**src/rtl/sseg_scan_controller_pkg.sv**
```systemverilog
// Shared types and constants for the seven-segment scan controller.
package sseg_scan_controller_pkg;

  localparam int unsigned SSEG_W   = 8;
  localparam int unsigned NIBBLE_W = 4;

  // Anodes are active-low: a 1 keeps the digit dark.
  localparam logic AN_OFF = 1'b1;

  typedef enum logic {
    ST_BLANK = 1'b0,
    ST_SHOW  = 1'b1
  } scan_state_e;

endpackage

```
**src/rtl/hex_to_sseg.sv**
```systemverilog
// Hex nibble to active-low seven-segment pattern; bit 7 is the decimal point.
module hex_to_sseg
  import sseg_scan_controller_pkg::*;
(
  input  logic [NIBBLE_W-1:0] i_hex,
  input  logic                i_dp,
  output logic [SSEG_W-1:0]   o_sseg_c
);

  logic [6:0] w_seg;

  // Segment order is {g,f,e,d,c,b,a}, 0 = lit.
  always_comb begin
    w_seg = 7'h7F;
    case (i_hex)
      4'h0:    w_seg = 7'h40;
      4'h1:    w_seg = 7'h79;
      4'h2:    w_seg = 7'h24;
      4'h3:    w_seg = 7'h30;
      4'h4:    w_seg = 7'h19;
      4'h5:    w_seg = 7'h12;
      4'h6:    w_seg = 7'h02;
      4'h7:    w_seg = 7'h78;
      4'h8:    w_seg = 7'h00;
      4'h9:    w_seg = 7'h10;
      4'hA:    w_seg = 7'h08;
      4'hB:    w_seg = 7'h03;
      4'hC:    w_seg = 7'h46;
      4'hD:    w_seg = 7'h21;
      4'hE:    w_seg = 7'h06;
      4'hF:    w_seg = 7'h0E;
      default: w_seg = 7'h7F;
    endcase
    o_sseg_c = {~i_dp, w_seg};
  end

endmodule

```
**src/rtl/sseg_scan_controller.sv**
```systemverilog
// Multiplexed seven-segment scanner with blanking guard and frame-aligned,
// handshaked display updates.
module sseg_scan_controller
  import sseg_scan_controller_pkg::*;
#(
  parameter int unsigned N_DIGITS     = 4,
  parameter int unsigned SLOT_CYCLES  = 50000,
  parameter int unsigned BLANK_CYCLES = 16
) (
  input  logic                  clk,
  input  logic                  reset_n,
  input  logic                  upd_req,
  input  logic [4*N_DIGITS-1:0] hex_in,
  input  logic [N_DIGITS-1:0]   dp_in,
  input  logic [N_DIGITS-1:0]   en_in,
  output logic                  upd_ready,
  output logic                  upd_done,
  output logic [N_DIGITS-1:0]   an,
  output logic [SSEG_W-1:0]     sseg,
  output logic                  frame_start
);

  localparam int unsigned CNT_W = (SLOT_CYCLES > 1) ? $clog2(SLOT_CYCLES) : 1;
  localparam int unsigned IDX_W = $clog2(N_DIGITS);
  localparam int unsigned HEX_W = NIBBLE_W * N_DIGITS;

  localparam logic [CNT_W-1:0]    CNT_LAST   = CNT_W'(SLOT_CYCLES - 1);
  localparam logic [CNT_W-1:0]    BLANK_LAST = CNT_W'(BLANK_CYCLES - 1);
  localparam logic [IDX_W-1:0]    IDX_LAST   = IDX_W'(N_DIGITS - 1);
  localparam logic [N_DIGITS-1:0] AN_ALL_OFF = {N_DIGITS{AN_OFF}};
  localparam scan_state_e         ST_RESET   = (BLANK_CYCLES == 0) ? ST_SHOW : ST_BLANK;

  // Scan state
  scan_state_e         r_state;
  logic [CNT_W-1:0]    r_cnt;
  logic [IDX_W-1:0]    r_idx;

  // Pending (captured, not yet shown) and active (on display) contents
  logic [HEX_W-1:0]    r_pend_hex;
  logic [N_DIGITS-1:0] r_pend_dp;
  logic [N_DIGITS-1:0] r_pend_en;
  logic [HEX_W-1:0]    r_act_hex;
  logic [N_DIGITS-1:0] r_act_dp;
  logic [N_DIGITS-1:0] r_act_en;

  // Selected digit feeding the shared decoder
  logic [NIBBLE_W-1:0] r_sel_hex;
  logic                r_sel_dp;

  // Registered outputs
  logic [N_DIGITS-1:0] r_an;
  logic                r_ready;
  logic                r_done;
  logic                r_frame_start;

  // Next-state wires
  scan_state_e         w_state_nxt;
  logic [CNT_W-1:0]    w_cnt_nxt;
  logic [IDX_W-1:0]    w_idx_nxt;
  logic                w_wrap;
  logic                w_boundary;
  logic                w_capture;
  logic                w_apply;
  logic [HEX_W-1:0]    w_act_hex_nxt;
  logic [N_DIGITS-1:0] w_act_dp_nxt;
  logic [N_DIGITS-1:0] w_act_en_nxt;
  logic [NIBBLE_W-1:0] w_sel_hex_nxt;
  logic                w_sel_dp_nxt;
  logic [N_DIGITS-1:0] w_an_nxt;
  logic                w_ready_nxt;

  // Slot counter, frame boundary and handshake decisions
  always_comb begin
    w_wrap     = (r_cnt == CNT_LAST);
    w_boundary = w_wrap && (r_idx == IDX_LAST);
    w_capture  = upd_req && r_ready;
    w_apply    = w_boundary && !r_ready;

    w_cnt_nxt = w_wrap ? '0 : r_cnt + CNT_W'(1);
    w_idx_nxt = r_idx;
    if (w_wrap) begin
      w_idx_nxt = (r_idx == IDX_LAST) ? '0 : r_idx + IDX_W'(1);
    end

    w_act_hex_nxt = r_act_hex;
    w_act_dp_nxt  = r_act_dp;
    w_act_en_nxt  = r_act_en;
    if (w_apply) begin
      w_act_hex_nxt = r_pend_hex;
      w_act_dp_nxt  = r_pend_dp;
      w_act_en_nxt  = r_pend_en;
    end

    w_ready_nxt = r_ready;
    if (w_apply) begin
      w_ready_nxt = 1'b1;
    end else if (w_capture) begin
      w_ready_nxt = 1'b0;
    end
  end

  // Blank/show sequencing and the registered anode/segment selection
  always_comb begin
    w_state_nxt   = r_state;
    w_an_nxt      = AN_ALL_OFF;
    w_sel_hex_nxt = r_sel_hex;
    w_sel_dp_nxt  = r_sel_dp;

    case (r_state)
      ST_BLANK: if (r_cnt == BLANK_LAST) w_state_nxt = ST_SHOW;
      ST_SHOW:  if (w_wrap && (BLANK_CYCLES != 0)) w_state_nxt = ST_BLANK;
      default:  w_state_nxt = ST_RESET;
    endcase

    if ((w_state_nxt == ST_SHOW) && w_act_en_nxt[w_idx_nxt]) begin
      w_an_nxt[w_idx_nxt] = ~AN_OFF;
    end

    // Load the next slot's digit so it is stable from cnt = 0.
    if (w_wrap) begin
      w_sel_hex_nxt = w_act_hex_nxt[{w_idx_nxt, 2'b00} +: NIBBLE_W];
      w_sel_dp_nxt  = w_act_dp_nxt[w_idx_nxt];
    end
  end

  always_ff @(posedge clk or negedge reset_n) begin
    if (!reset_n) begin
      r_state <= ST_RESET;
      r_cnt   <= '0;
      r_idx   <= '0;
    end else begin
      r_state <= w_state_nxt;
      r_cnt   <= w_cnt_nxt;
      r_idx   <= w_idx_nxt;
    end
  end

  // Capture port data into the pending buffer
  always_ff @(posedge clk or negedge reset_n) begin
    if (!reset_n) begin
      r_pend_hex <= '0;
      r_pend_dp  <= '0;
      r_pend_en  <= '0;
    end else if (w_capture) begin
      r_pend_hex <= hex_in;
      r_pend_dp  <= dp_in;
      r_pend_en  <= en_in;
    end
  end

  always_ff @(posedge clk or negedge reset_n) begin
    if (!reset_n) begin
      r_act_hex <= '0;
      r_act_dp  <= '0;
      r_act_en  <= '0;
      r_sel_hex <= '0;
      r_sel_dp  <= 1'b0;
    end else begin
      r_act_hex <= w_act_hex_nxt;
      r_act_dp  <= w_act_dp_nxt;
      r_act_en  <= w_act_en_nxt;
      r_sel_hex <= w_sel_hex_nxt;
      r_sel_dp  <= w_sel_dp_nxt;
    end
  end

  always_ff @(posedge clk or negedge reset_n) begin
    if (!reset_n) begin
      r_an          <= AN_ALL_OFF;
      r_ready       <= 1'b1;
      r_done        <= 1'b0;
      r_frame_start <= 1'b0;
    end else begin
      r_an          <= w_an_nxt;
      r_ready       <= w_ready_nxt;
      r_done        <= w_apply;
      r_frame_start <= w_boundary;
    end
  end

  hex_to_sseg u_hex_to_sseg (
    .i_hex    (r_sel_hex),
    .i_dp     (r_sel_dp),
    .o_sseg_c (sseg)
  );

  assign an          = r_an;
  assign upd_ready   = r_ready;
  assign upd_done    = r_done;
  assign frame_start = r_frame_start;

endmodule

```
**config.mk**
```make
export PLATFORM = asap7
export DESIGN_NAME = sseg_scan_controller
export DESIGN_NICKNAME = d
export VERILOG_FILES = /design/src/rtl/sseg_scan_controller_pkg.sv /design/src/rtl/hex_to_sseg.sv /design/src/rtl/sseg_scan_controller.sv
export SDC_FILE = /design/constraint.sdc
export NUM_CORES = 1
export LEC_CHECK = 0
export ABC_CLOCK_PERIOD_IN_PS = 280
export BUFFER_PORTS_ARGS = -buffer_cell BUFx2_ASAP7_75t_R
export CELL_PAD_IN_SITES_DETAIL_PLACEMENT = 1
export CELL_PAD_IN_SITES_GLOBAL_PLACEMENT = 1
export CORE_MARGIN = 0.5
export CORE_UTILIZATION = 36
export CORNER = BC
export DETAILED_ROUTE_END_ITERATION = 8
export PLACE_DENSITY_LB_ADDON = 0.1
export SLEW_MARGIN = 20
export SYNTH_ARGS = -nofsm -noshare
export SYNTH_HDL_FRONTEND = slang
export SYNTH_SLANG_ARGS = --single-unit
```
**constraint.sdc**
```tcl
# times in ps, capacitances in fF
create_clock -name clk -period 280 [get_ports clk]
set_input_delay 56 -clock clk [delete_from_list [all_inputs] [get_ports clk]]
set_output_delay 56 -clock clk [all_outputs]
set_load 0.5 [all_outputs]
```
**After elaboration in Yosys (flattened, before gate mapping)**

Memories as Yosys holds them, arrays and structs flattened.
Cells that the tools add are included.

- Bitwise operators: 3
- $add $sub $neg: 2
- Eq/ne operators: 3
- Mux-type cells: 18
- Shift operators: 1
- Magnitude comparators: 2
- Reductions and logical operators: 7

Operators by type and width:

| operator | count |
|---|---|
| $mux 16 | 2 |
| $add 16x1->16 const B | 1 |
| $eq 16x16->1 const B | 1 |
| $eq 16x4->1 const B | 1 |
| $shiftx 16x5->4 | 1 |
| $mux 4 | 3 |
| $mux 1 | 7 |
| $logic_and 1x1->1 | 5 |
| $bmux 1 s2 | 2 |
| $mux 2 | 2 |
| $not 4->4 | 1 |
| $lt 2x3->1 const B | 1 |
| $add 2x1->2 const B | 1 |
| $demux 1 s2 | 1 |
| $eq 2x2->1 const B | 1 |
| $ge 2x1->1 const B | 1 |
| $not 1->1 | 2 |
| $pmux 1 s2 | 1 |
| $reduce_bool 2->1 | 1 |
| $logic_not 1->1 | 1 |

- Memories kept: 1
- Output and inout bits: 15
- Input bits: 27
- Register bits after elaboration: 79
- Word-level logic and storage cells: 52
- Memory bits (read-only): 112

Memory list:

| name | words | width | rd ports | clocked after Yosys merged registers in | wr ports | line | source |
|---|---|---|---|---|---|---|---|
| (no name shown) | 16 | 7 | 1 | 0 | 0 | hex_to_sseg.sv:15 | `case (i_hex)` |

**Logic depth before layout (Yosys ltp)**

Gate-level depths: netlist of the first run.

- Depth after elaboration: 9
- Mapped depth: 9
- Depth with buffers taken out: 8

**Cells and area by module**

From an unflattened synthesis of the first run, not the netlist that was laid out.

- Cell total of the unflattened synthesis: 395
- Area total of the unflattened synthesis: 59.982 um^2

Modules (own cells, without submodules):

| module | times used | seq. area each (um^2) | cells an instance | area an instance (um^2) |
|---|---|---|---|---|
| sseg_scan_controller | 1 | 29.947 | 359 | 56.366 |
| hex_to_sseg | 1 | 0.000 | 36 | 3.616 |

**Worst setup path before layout of the first run**

Ideal clock, no wire load.

- Path kind: reg2reg
- From: register r_cnt[0]
- To: register r_cnt[14]
- Setup time: 14.7 ps
- Stages on the path, launching flop included: 8
- Slack: 1.6 ps
- Buffers on the path: 0
- Arrival: 263.7 ps
- Data required time: 265.3 ps
- Period minus slack after synthesis: 278.4 ps
- Path through: DFFASRHQNx1 OR4x1 OR4x1 OR3x2 OR3x2 OR4x1 XOR2x2 AND2x2

- Word-level cells in the longest chain between the ends: 2
- Elaborated cells on any way between the ends: 3
- Those cells by class: add/sub: 1; eq/ne: 1; mux: 1

RTL lines:

| what | line | source |
|---|---|---|
| start, declared | sseg_scan_controller.sv:35 | `logic [CNT_W-1:0] r_cnt;` |
| start signal, assigned | sseg_scan_controller.sv:133 | `r_cnt <= w_cnt_nxt;` |
| $add 16x1->16 or $eq 16x16->1 (tied branches) | sseg_scan_controller.sv:79, sseg_scan_controller.sv:74 |  |
| $mux 16 * | sseg_scan_controller.sv:79 | `w_cnt_nxt = w_wrap ? '0 : r_cnt + CNT_W'(1);` |
| via w_cnt_nxt[14] | sseg_scan_controller.sv:58 | `logic [CNT_W-1:0] w_cnt_nxt;` |

Mark *: on every way through the listed nets, which the timed path passes. The rest lies on a longest branch.
A chain may end at the register's enable or synchronous reset.

**Final worst setup path of the first run**

Same ends and word-level chain as after synthesis.

==> reports/summary.txt, run 1 <==
CTS Sinks -> 79
Post-cts sizing count -> 0
GRT Overall Usage -> 7.75%
Max VDD drop -> 2.15 mV
Final setup margin -> 10.4 ps
Fin cells -> 590
Final Core Density -> 44.8%
Die Ht -> 13.5 microns
Total CTS buffers -> 9
Setup violators final -> 0
Total die area -> 181 sq um
Fmax -> 3710 MHz
Sequential Power Share -> 48.5%
CP peak stage delay -> 57 ps
First DRT Iteration DRCs -> 79
Max Cap Viol -> 0
PortBufs -> 41
R2R depth -> 7
Int Power -> 0.000423 W
Setup crit end kind -> flip-flop
Status -> finished, final reports clean
Gate count after technology mapping -> 360
Final ANT Viol Nets -> 0
Min cycle time layout -> 270 ps
Crit path kind -> flip-flop to flip-flop
Placement Setup Slack -> 13.1 ps
Switching power -> 0.000157 W
CP max-delay cell -> DFFASRHQNx1
Crit path max-delay family -> simple AND/OR/NAND/NOR gates
Hold_buf cts -> 0
Area grow syn2layout -> 20.5%
CP Data Arrival Time -> 304 ps
Post-CTS setup buffer count -> 0
Via density -> 6.24
Core Box Area -> 150 sq um
Worst path required time -> 314 ps
FF/Latch Area -> 29.9 sq um
Unrepaired setup endpoints after global routing -> no
Slew Viols, Final -> 0
FILL cells -> 947
DP Cell Count -> 575
DRC viols -> 0
First-pass GRT wire length -> 1.76 mm
Max H-tree Level -> 3
Vias post-DR -> 3682
Reg2reg start -> r_cnt[0]
Hold path depth -> 2
Area leader, netlist -> DFFASRHQNx1
Routed wire length -> 1.06 mm
Wire per inst -> 1.79 microns
Initial cell density of the core -> 37.1%
Buf+Inv Stages, Crit Path -> 0
Fin crit share -> 96.3%
CP Cell Sequence -> OR4x1 > OR4x1 > OR3x2 > OR3x2 > OR4x1 > XOR2x2 > AND2x2
Critical Path Fanout Max -> 5
Final-stage net count -> 523
Io pins -> 42
Synth cell types -> 28
Largest net degree at the start of global routing -> 35
Worst clock skew -> 2.50 ps
Switching part of the total -> 27.1%
Logic pwr share -> 4.8%
Top cell by count, worst path -> OR4x1
Yosys reg bits -> 79
Sequential element share of the synthesized area -> 53.7%
Hpwl dp -> 762 microns
Measured slew at the worst slew-check pin -> 94.3 ps
CTS clk-pin slew, worst paths -> 17 ps
Clock share of power -> 46.8%
CP Launch Type -> flip-flop
Multi-input logic area -> 23.5 sq um
CTS tree -> done
LEAKAGE -> 35.7 nW
GPL Wtd Cong -> 0.531
Max transition margin -> 70.5%
Hold WC Path Type -> primary input to flip-flop
Mapped cell area -> 55.8 sq um
Die X -> 13.5 microns
CTS root buf -> BUFx4
PD cells -> 8620 nW/um^2
Vias in the first global route -> 3602
Post-synth top area share -> 53.7%
Ys Warns -> 1
Clock latency on the worst-skew pair -> 47 ps
Diode count -> 0
Hold Fails Final Rpt -> 0
Ranking of synthesized cells by area -> DFFASRHQNx1, AO21x1, AND2x2, NOR2x1, AOI21x1
HP Start -> dp_in[2]
Remaining global-route overflow -> 0
Setup Total Neg Slack -> 0 ps
Worst R2R Setup Slack -> 10 ps
Row cnt -> 45
R2R Path End -> r_cnt[14]
Ratio of cells with drive above 1 in the final layout -> 29.2%
Mean Syn Cell Area -> 0.155 sq um
Hold EP -> r_pend_dp[2]
Drt first pass iters -> 3
CTS max path bufs -> 2
power groups by stage:
stage | Clock [W] | Sequential, W | Combinational, W
global placement | 0 | 0.000289 | 0.0000272
floorplan | 0 | 0.000289 | 0.00000976
global route | 0.000289 | 0.000281 | 0.0000301
finish | 0.000271 | 0.000281 | 0.0000276
detailed placement | 0 | 0.000289 | 0.0000274
CTS | 0.000277 | 0.000281 | 0.0000274
flip-flops by register name, indices dropped and copies added, names as in the netlist, 2 cells and up:
| signal | cells |
|---|---|
| r_pend_hex | 16 |
| r_idx | 2 |
| an | 4 |
| r_act_hex | 16 |
| r_sel_hex | 4 |
| r_act_en | 4 |
| r_cnt | 16 |
| r_act_dp | 4 |
| r_pend_dp | 4 |
| r_pend_en | 4 |
Yosys cell counts:
cell type and number:
OA211x2 1, OAI21x1 6, AOI21x1 22, OR3x2 2, DFFASRHQNx1 79, AND2x2 38, NAND2x1 5, BUFx2 16
OR5x1 1, AO22x1 3, OR4x1 12, AO32x1 1, OA21x2 13, AO21x1 46, INVx1 27, XNOR2x2 6
AND3x1 17, OR3x1 13, NOR2x1 33, XOR2x2 6, AOI211x1 1, AND5x1 3, TIEHIx1 1, NOR3x1 1
NAND3x1 1, MAJx2 1, AO21x2 1, AND4x1 4
per-stage QoR:
step / area, sq um / hold WS, ps / power [W]
after global placement: 65.7 / 40.3 / 0.000316
after detailed placement: 65.7 / 40.5 / 0.000317
after global routing: 67.3 / 16.6 / 0.000600
final: 67.3 / 19.8 / 0.000580
after floorplan: 59.2 / 30.2 / 0.000299
after CTS: 67.3 / 18.0 / 0.000586
kinds of logic after synthesis:
family                     Yosys count  share of synthesized area (%)
AOI/OAI and AO/OA                   94                           17.1
xor gates and xnor gates            12                           3.45
adders and majority gates            1                          0.235
buffers and inverters               43                           4.21
DFF                                 79                           53.7
other                                1                         0.0784
and+or+nand+nor                    130                           21.3
cells in the final DEF (no fill, tap or decap), types with 2 or more instances in the layout:
cell          n
DFFASRHQNx1  79
TIEHIx1      79
AO21x1       46
BUFx2        45
AND2x2       38
NOR2x1       33
INVx1        27
AOI21x1      22
BUFx3        21
AND3x1       17
OR3x1        13
OA21x2       13
OR4x1        12
BUFx4         9
XNOR2x2       6
XOR2x2        6
OAI21x1       6
NAND2x1       5
AND4x1        4
AND5x1        3
AO22x1        3
OR3x2         2
how the worst max path moves through the flow:
stage,from,end,slack [ps],cells past startpoint
floorplan,r_cnt[0],r_cnt[14],2,7
global placement,r_cnt[0],r_cnt[14],16,7
detailed placement,r_cnt[0],r_cnt[14],13,7
CTS,r_cnt[0],r_cnt[14],9,7
global route,r_sel_hex[0],sseg[1],3,5
finish,r_cnt[0],r_cnt[14],10,7
per-layer routing:
layer	up-vias	track usage, %	routed length, microns
M1	1411	-	-
M2	2102	18.1	454
M3	135	15.6	524
M4	34	1.78	51
M5	0	2.46	27
M6	0	0	0
M7	-	0	0
area by class of cell:
class | count | area share, %
multi-input cells | 237 | 34.9
clock buffers | 15 | 2.41
inverters | 27 | 1.76
tie cells | 79 | 5.14
flip-flops and latches | 79 | 44.5
well taps | 90 | 3.90
repair buffers | 63 | 7.39
Note: power is estimated with default switching activity, not from simulation.
==> run 2, diff against run 1 <==
Settings changed: ABC_CLOCK_PERIOD_IN_PS 280 to 310, CORE_UTILIZATION 36 to 25.
Clock period 280 ps to 310 ps, I/O delays scaled along.
==> reports/summary.txt, run 2 (same netlist as run 1, synthesis figures left out) <==
Min cycle time layout -> 289 ps (+19.5 ps)
Wire per inst -> 1.90 microns (+6.0%)
Max H-tree Level -> 3 (unchanged)
Setup violators final -> 0 (unchanged)
R2R Path End -> r_cnt[14]
CP Cell Sequence -> OR4x1 > OR4x1 > OR3x2 > OR3x2 > OR4x1 > XOR2x2 > AND2x2
Hold Fails Final Rpt -> 0 (unchanged)
GRT Overall Usage -> 5.80% (-1.9 points)
Hold_buf cts -> 0 (unchanged)
Critical Path Fanout Max -> 4 (-1)
Max Cap Viol -> 0 (unchanged)
FILL cells -> 1196 (+26%)
Core Box Area -> 221 sq um (+47%)
Final Core Density -> 30.5% (-14 points)
Ratio of cells with drive above 1 in the final layout -> 27.6% (-1.6 points)
Die Ht -> 15.9 microns (+19%)
CTS root buf -> BUFx4
Max transition margin -> 64.7% (-5.8 points)
CTS clk-pin slew, worst paths -> 20 ps (+3 ps)
LEAKAGE -> 34.5 nW (-3.3%)
Remaining global-route overflow -> 0 (unchanged)
DRC viols -> 0 (unchanged)
PortBufs -> 41 (unchanged)
CTS tree -> done
Area grow syn2layout -> 20.4%
Setup crit end kind -> flip-flop
Top flop regs -> r_act_hex: 16 flops, r_cnt: 16 flops, r_pend_hex: 16 flops
Total die area -> 254 sq um (+40%)
Reg2reg start -> r_cnt[1]
First-pass GRT wire length -> 1.80 mm (+2.6%)
Max layer used -> M5
Status -> finished, final reports clean
Routed wire length -> 1.14 mm (+7.7%)
Post-cts sizing count -> 0 (unchanged)
Setup Total Neg Slack -> 0 ps (unchanged)
CTS max path bufs -> 2 (unchanged)
Worst clock skew -> 3.87 ps (+1.38 ps)
Unrepaired setup endpoints after global routing -> no
Hold path depth -> 2 (unchanged)
Buf+Inv Stages, Crit Path -> 0 (unchanged)
Largest net degree at the start of global routing -> 51 (+46%)
HP Start -> hex_in[6]
Final ANT Viol Nets -> 0 (unchanged)
DR WL M3 -> 548 microns (+4.6%)
Crit path kind -> flip-flop to flip-flop
GPL Wtd Cong -> 0.540 (+1.6%)
Top cell by count, worst path -> OR4x1
Total CTS buffers -> 9 (unchanged)
Measured slew at the worst slew-check pin -> 113 ps (+18.6 ps)
Io pins -> 42 (unchanged)
Commonest cells after routing, fill and taps aside -> DFFASRHQNx1, TIEHIx1, AO21x1
Fin crit share -> 93.3% (-3.0 points)
Hold EP -> r_pend_hex[6]
CP Data Arrival Time -> 324 ps (+21 ps)
Die X -> 15.9 microns (+19%)
Worst path required time -> 345 ps (+31 ps)
DR WL M4 -> 46 microns (-9.8%)
CTS Sinks -> 79 (unchanged)
CP peak stage delay -> 54 ps (-3 ps)
Final-stage net count -> 511 (-2.3%)
CP max-delay cell -> DFFASRHQNx1
Vias post-DR -> 3568 (-3.1%)
Max VDD drop -> 1.94 mV (-9.8%)
Vias in the first global route -> 3519 (-2.3%)
Drt first pass iters -> 2 (-1)
CP Launch Type -> flip-flop
Slew Viols, Final -> 0 (unchanged)
Post-CTS setup buffer count -> 0 (unchanged)
R2R depth -> 7 (unchanged)
Worst setup path start -> r_cnt[1]
PD cells -> 8370 nW/um^2 (-2.9%)
Row cnt -> 55 (+22%)
WL M2 -> 516 microns (+14%)
Worst R2R Setup Slack -> 21 ps (+10 ps)
Worst path depth -> 7 (unchanged)
Worst Hold Slack -> 23.0 ps (+3.12 ps)
Hpwl dp -> 824 microns (+8.1%)
Via density -> 5.96 (-4.6%)
Fmax -> 3460 MHz (-6.7%)
Clock latency on the worst-skew pair -> 49 ps (+3 ps)
Initial cell density of the core -> 25.3% (-12 points)
Hold WC Path Type -> primary input to flip-flop
Diode count -> 0 (unchanged)
Crit path max-delay family -> simple AND/OR/NAND/NOR gates
First DRT Iteration DRCs -> 64 (-19%)
[run 2: power breakdown]
group          internal, W  switching (W)
registers         0.000253              0
logic           0.00000629      0.0000186
clock network     0.000145       0.000140
[run 2: worst register-to-register path, stage by stage (launching register included)]
cell         delay (ps)
DFFASRHQNx1          54
OR4x1                41
OR4x1                39
OR3x2                32
OR3x2                31
OR4x1                37
XOR2x2               29
AND2x2               14
[run 2: through the flow]
stage	total power (W)	area [sq um]	instances	worst slack, ps
after CTS	0.000572	67.2	599	20.6
after global placement	0.000286	65.2	583	26.3
final	0.000563	67.2	599	20.9
after floorplan	0.000270	59.2	438	31.6
after detailed placement	0.000286	65.2	583	23.2
after global routing	0.000583	67.2	599	12.8
[run 2: cell type report]
type                       instances  area [sq um]  share of cell area [%]
clock inverter                     3         0.262                   0.391
tie                               79          3.46                    5.14
sequential                        79          29.9                    44.6
tap                              110          3.21                    4.77
timing repair buffer              51          3.98                    5.92
multi-input combinational        237          23.5                    34.9
inverter                          27          1.18                    1.76
clock buffer                      13          1.69                    2.52
[run 2: routing by layer]
metal / vias to the layer above / global-route usage (%)
M7: - / 0
M6: 0 / 0
M5: 0 / 1.80
M4: 34 / 1.83
M3: 106 / 11.1
M2: 2040 / 13.8
M1: 1388 / -
[run 2: how the worst max path moves through the flow]
stage | endpoint | slack, ps
detailed placement | r_cnt[14] | 23
CTS | r_cnt[14] | 21
global placement | r_cnt[14] | 26
global route | r_cnt[14] | 13
finish | r_cnt[14] | 21
floorplan | r_cnt[14] | 32
==> run 3, diff against run 2 <==
Settings changed: GPL_TIMING_DRIVEN set to 0.
==> reports/summary.txt, run 3 (same netlist as run 1, synthesis figures left out) <==
Status -> finished, final reports clean
Die Ht -> 15.9 microns (unchanged)
Setup violators final -> 0 (unchanged)
PD cells -> 8500 nW/um^2 (+1.5%)
Min cycle time layout -> 295 ps (+6.07 ps)
Io pins -> 42 (unchanged)
CTS clk-pin slew, worst paths -> 18 ps (-2 ps)
CP max-delay cell -> DFFASRHQNx1
Top cell by count, worst path -> OR4x1
First-pass GRT wire length -> 1.91 mm (+5.8%)
DR WL M4 -> 43 microns (-6.5%)
Drt first pass iters -> 2 (unchanged)
Worst path required time -> 344 ps (about the same)
CTS tree -> done
Setup Total Neg Slack -> 0 ps (unchanged)
Routed wire length -> 1.18 mm (+3.9%)
Max H-tree Level -> 3 (unchanged)
Die X -> 15.9 microns (unchanged)
Commonest cells after routing, fill and taps aside -> DFFASRHQNx1, TIEHIx1, BUFx2
Diode count -> 0 (unchanged)
Critical Path Fanout Max -> 5 (+1)
Total CTS buffers -> 9 (unchanged)
Row cnt -> 55 (unchanged)
Top flop regs -> r_act_hex: 16 flops, r_cnt: 16 flops, r_pend_hex: 16 flops
LEAKAGE -> 35.3 nW (+2.1%)
Design Power -> 0.000579 W (+2.8%)
Post-CTS setup buffer count -> 0 (unchanged)
Fmax -> 3390 MHz (-2.1%)
CP Launch Type -> flip-flop
Initial cell density of the core -> 25.3% (unchanged)
WL M2 -> 541 microns (+4.8%)
Final-stage net count -> 519 (+1.6%)
GRT Overall Usage -> 6.18% (+0.38 points)
R2R depth -> 7 (unchanged)
Max VDD drop -> 1.92 mV (-0.97%)
CTS Sinks -> 79 (unchanged)
Fin crit share -> 95.2% (+2.0 points)
CP Cell Sequence -> OR4x1 > OR4x1 > OR3x2 > OR3x2 > OR4x1 > XOR2x2 > AND2x2
Total die area -> 254 sq um (unchanged)
Via density -> 5.99 (+0.48%)
Max Cap Viol -> 0 (unchanged)
Vias post-DR -> 3627 (+1.7%)
CP Data Arrival Time -> 330 ps (+5 ps)
Setup crit end kind -> flip-flop
FF/Latch Area -> 29.9 sq um (unchanged)
Unrepaired setup endpoints after global routing -> no
Max transition margin -> 71.2% (+6.5 points)
Hold_buf cts -> 0 (unchanged)
Largest net degree at the start of global routing -> 32 (-37%)
PortBufs -> 41 (unchanged)
Final ANT Viol Nets -> 0 (unchanged)
Vias in the first global route -> 3609 (+2.6%)
Ratio of cells with drive above 1 in the final layout -> 28.6% (+1.0 points)
CTS root buf -> BUFx4
Multi-input logic area -> 23.5 sq um (unchanged)
First DRT Iteration DRCs -> 73 (+14%)
Worst clock skew -> 3.65 ps (-0.219 ps)
Measured slew at the worst slew-check pin -> 92.2 ps (-20.7 ps)
Clock latency on the worst-skew pair -> 48 ps (about the same)
Area grow syn2layout -> 22.0%
Hpwl dp -> 864 microns (+4.8%)
Max layer used -> M5
Slew Viols, Final -> 0 (unchanged)
CTS max path bufs -> 2 (unchanged)
CP peak stage delay -> 56 ps (+2 ps)
Hold Fails Final Rpt -> 0 (unchanged)
GPL Wtd Cong -> 0.518 (-4.0%)
FILL cells -> 1185 (-0.92%)
Post-cts sizing count -> 0 (unchanged)
Wire per inst -> 1.95 microns (+2.7%)
DR WL M3 -> 566 microns (+3.3%)
Remaining global-route overflow -> 0 (unchanged)
Hold WC Path Type -> primary input to asynchronous set/reset pin
Crit path kind -> flip-flop to flip-flop
Core Box Area -> 221 sq um (unchanged)
DRC viols -> 0 (unchanged)
-- run 3: final timing paths --
| check | end | start | slack, ps |
|---|---|---|---|
| max | r_cnt[14] | r_cnt[0] | 15 |
| min | r_cnt[12] | reset_n | 21 |
| max reg2reg | r_cnt[14] | r_cnt[0] | 15 |
| min reg2reg | r_act_dp[1] | r_pend_dp[1] | 39 |
| max in group asynchronous | upd_ready | reset_n | 222 |
| min in group clk | r_pend_hex[13] | hex_in[13] | 24 |
-- run 3: cell type report --
cell class | instances | area share (%)
clock inverter | 1 | 0.107
sequential | 79 | 44.0
tap | 110 | 4.71
tie | 79 | 5.07
buffer | 16 | 1.71
inverter | 27 | 1.73
multi-input combinational | 237 | 34.5
timing repair buffer | 43 | 5.33
clock buffer | 14 | 2.89
-- run 3: routing by layer --
| layer | global-route usage [%] | up-vias |
|---|---|---|
| M1 | - | 1403 |
| M2 | 14.8 | 2095 |
| M3 | 11.8 | 97 |
| M4 | 1.74 | 32 |
| M5 | 2.04 | 0 |
| M6 | 0 | 0 |
| M7 | 0 | - |
-- run 3: worst max-delay path: cells and delay by family, from the launching register on --
| kind | cells | cell delay, ps |
|---|---|---|
| simple gates | 6 | 195 |
| xor+xnor | 1 | 29 |
| flops | 1 | 56 |
-- run 3: per-stage QoR --
| stage | instance area [sq um] | setup WS [ps] | util [%] | hold slack, ps | cells |
|---|---|---|---|---|---|
| 6_report | 68.1 | 14.8 | 30.9 | 20.6 | 606 |
| 4_1_cts | 68.1 | 15.0 | 30.9 | 21.7 | 606 |
| 3_3_place_gp | 65.4 | 18.7 | 29.7 | 40.1 | 589 |
| 5_1_grt | 68.1 | 9.04 | 30.9 | 18.5 | 606 |
| 2_1_floorplan | 59.2 | 31.6 | - | 36.2 | 438 |
| 3_5_place_dp | 66.1 | 17.0 | 30.0 | 40.3 | 591 |
-- run 3: power breakdown --
group          internal, W  switching (W)
combinational   0.00000876      0.0000190
sequential        0.000253              0
clock             0.000165       0.000133
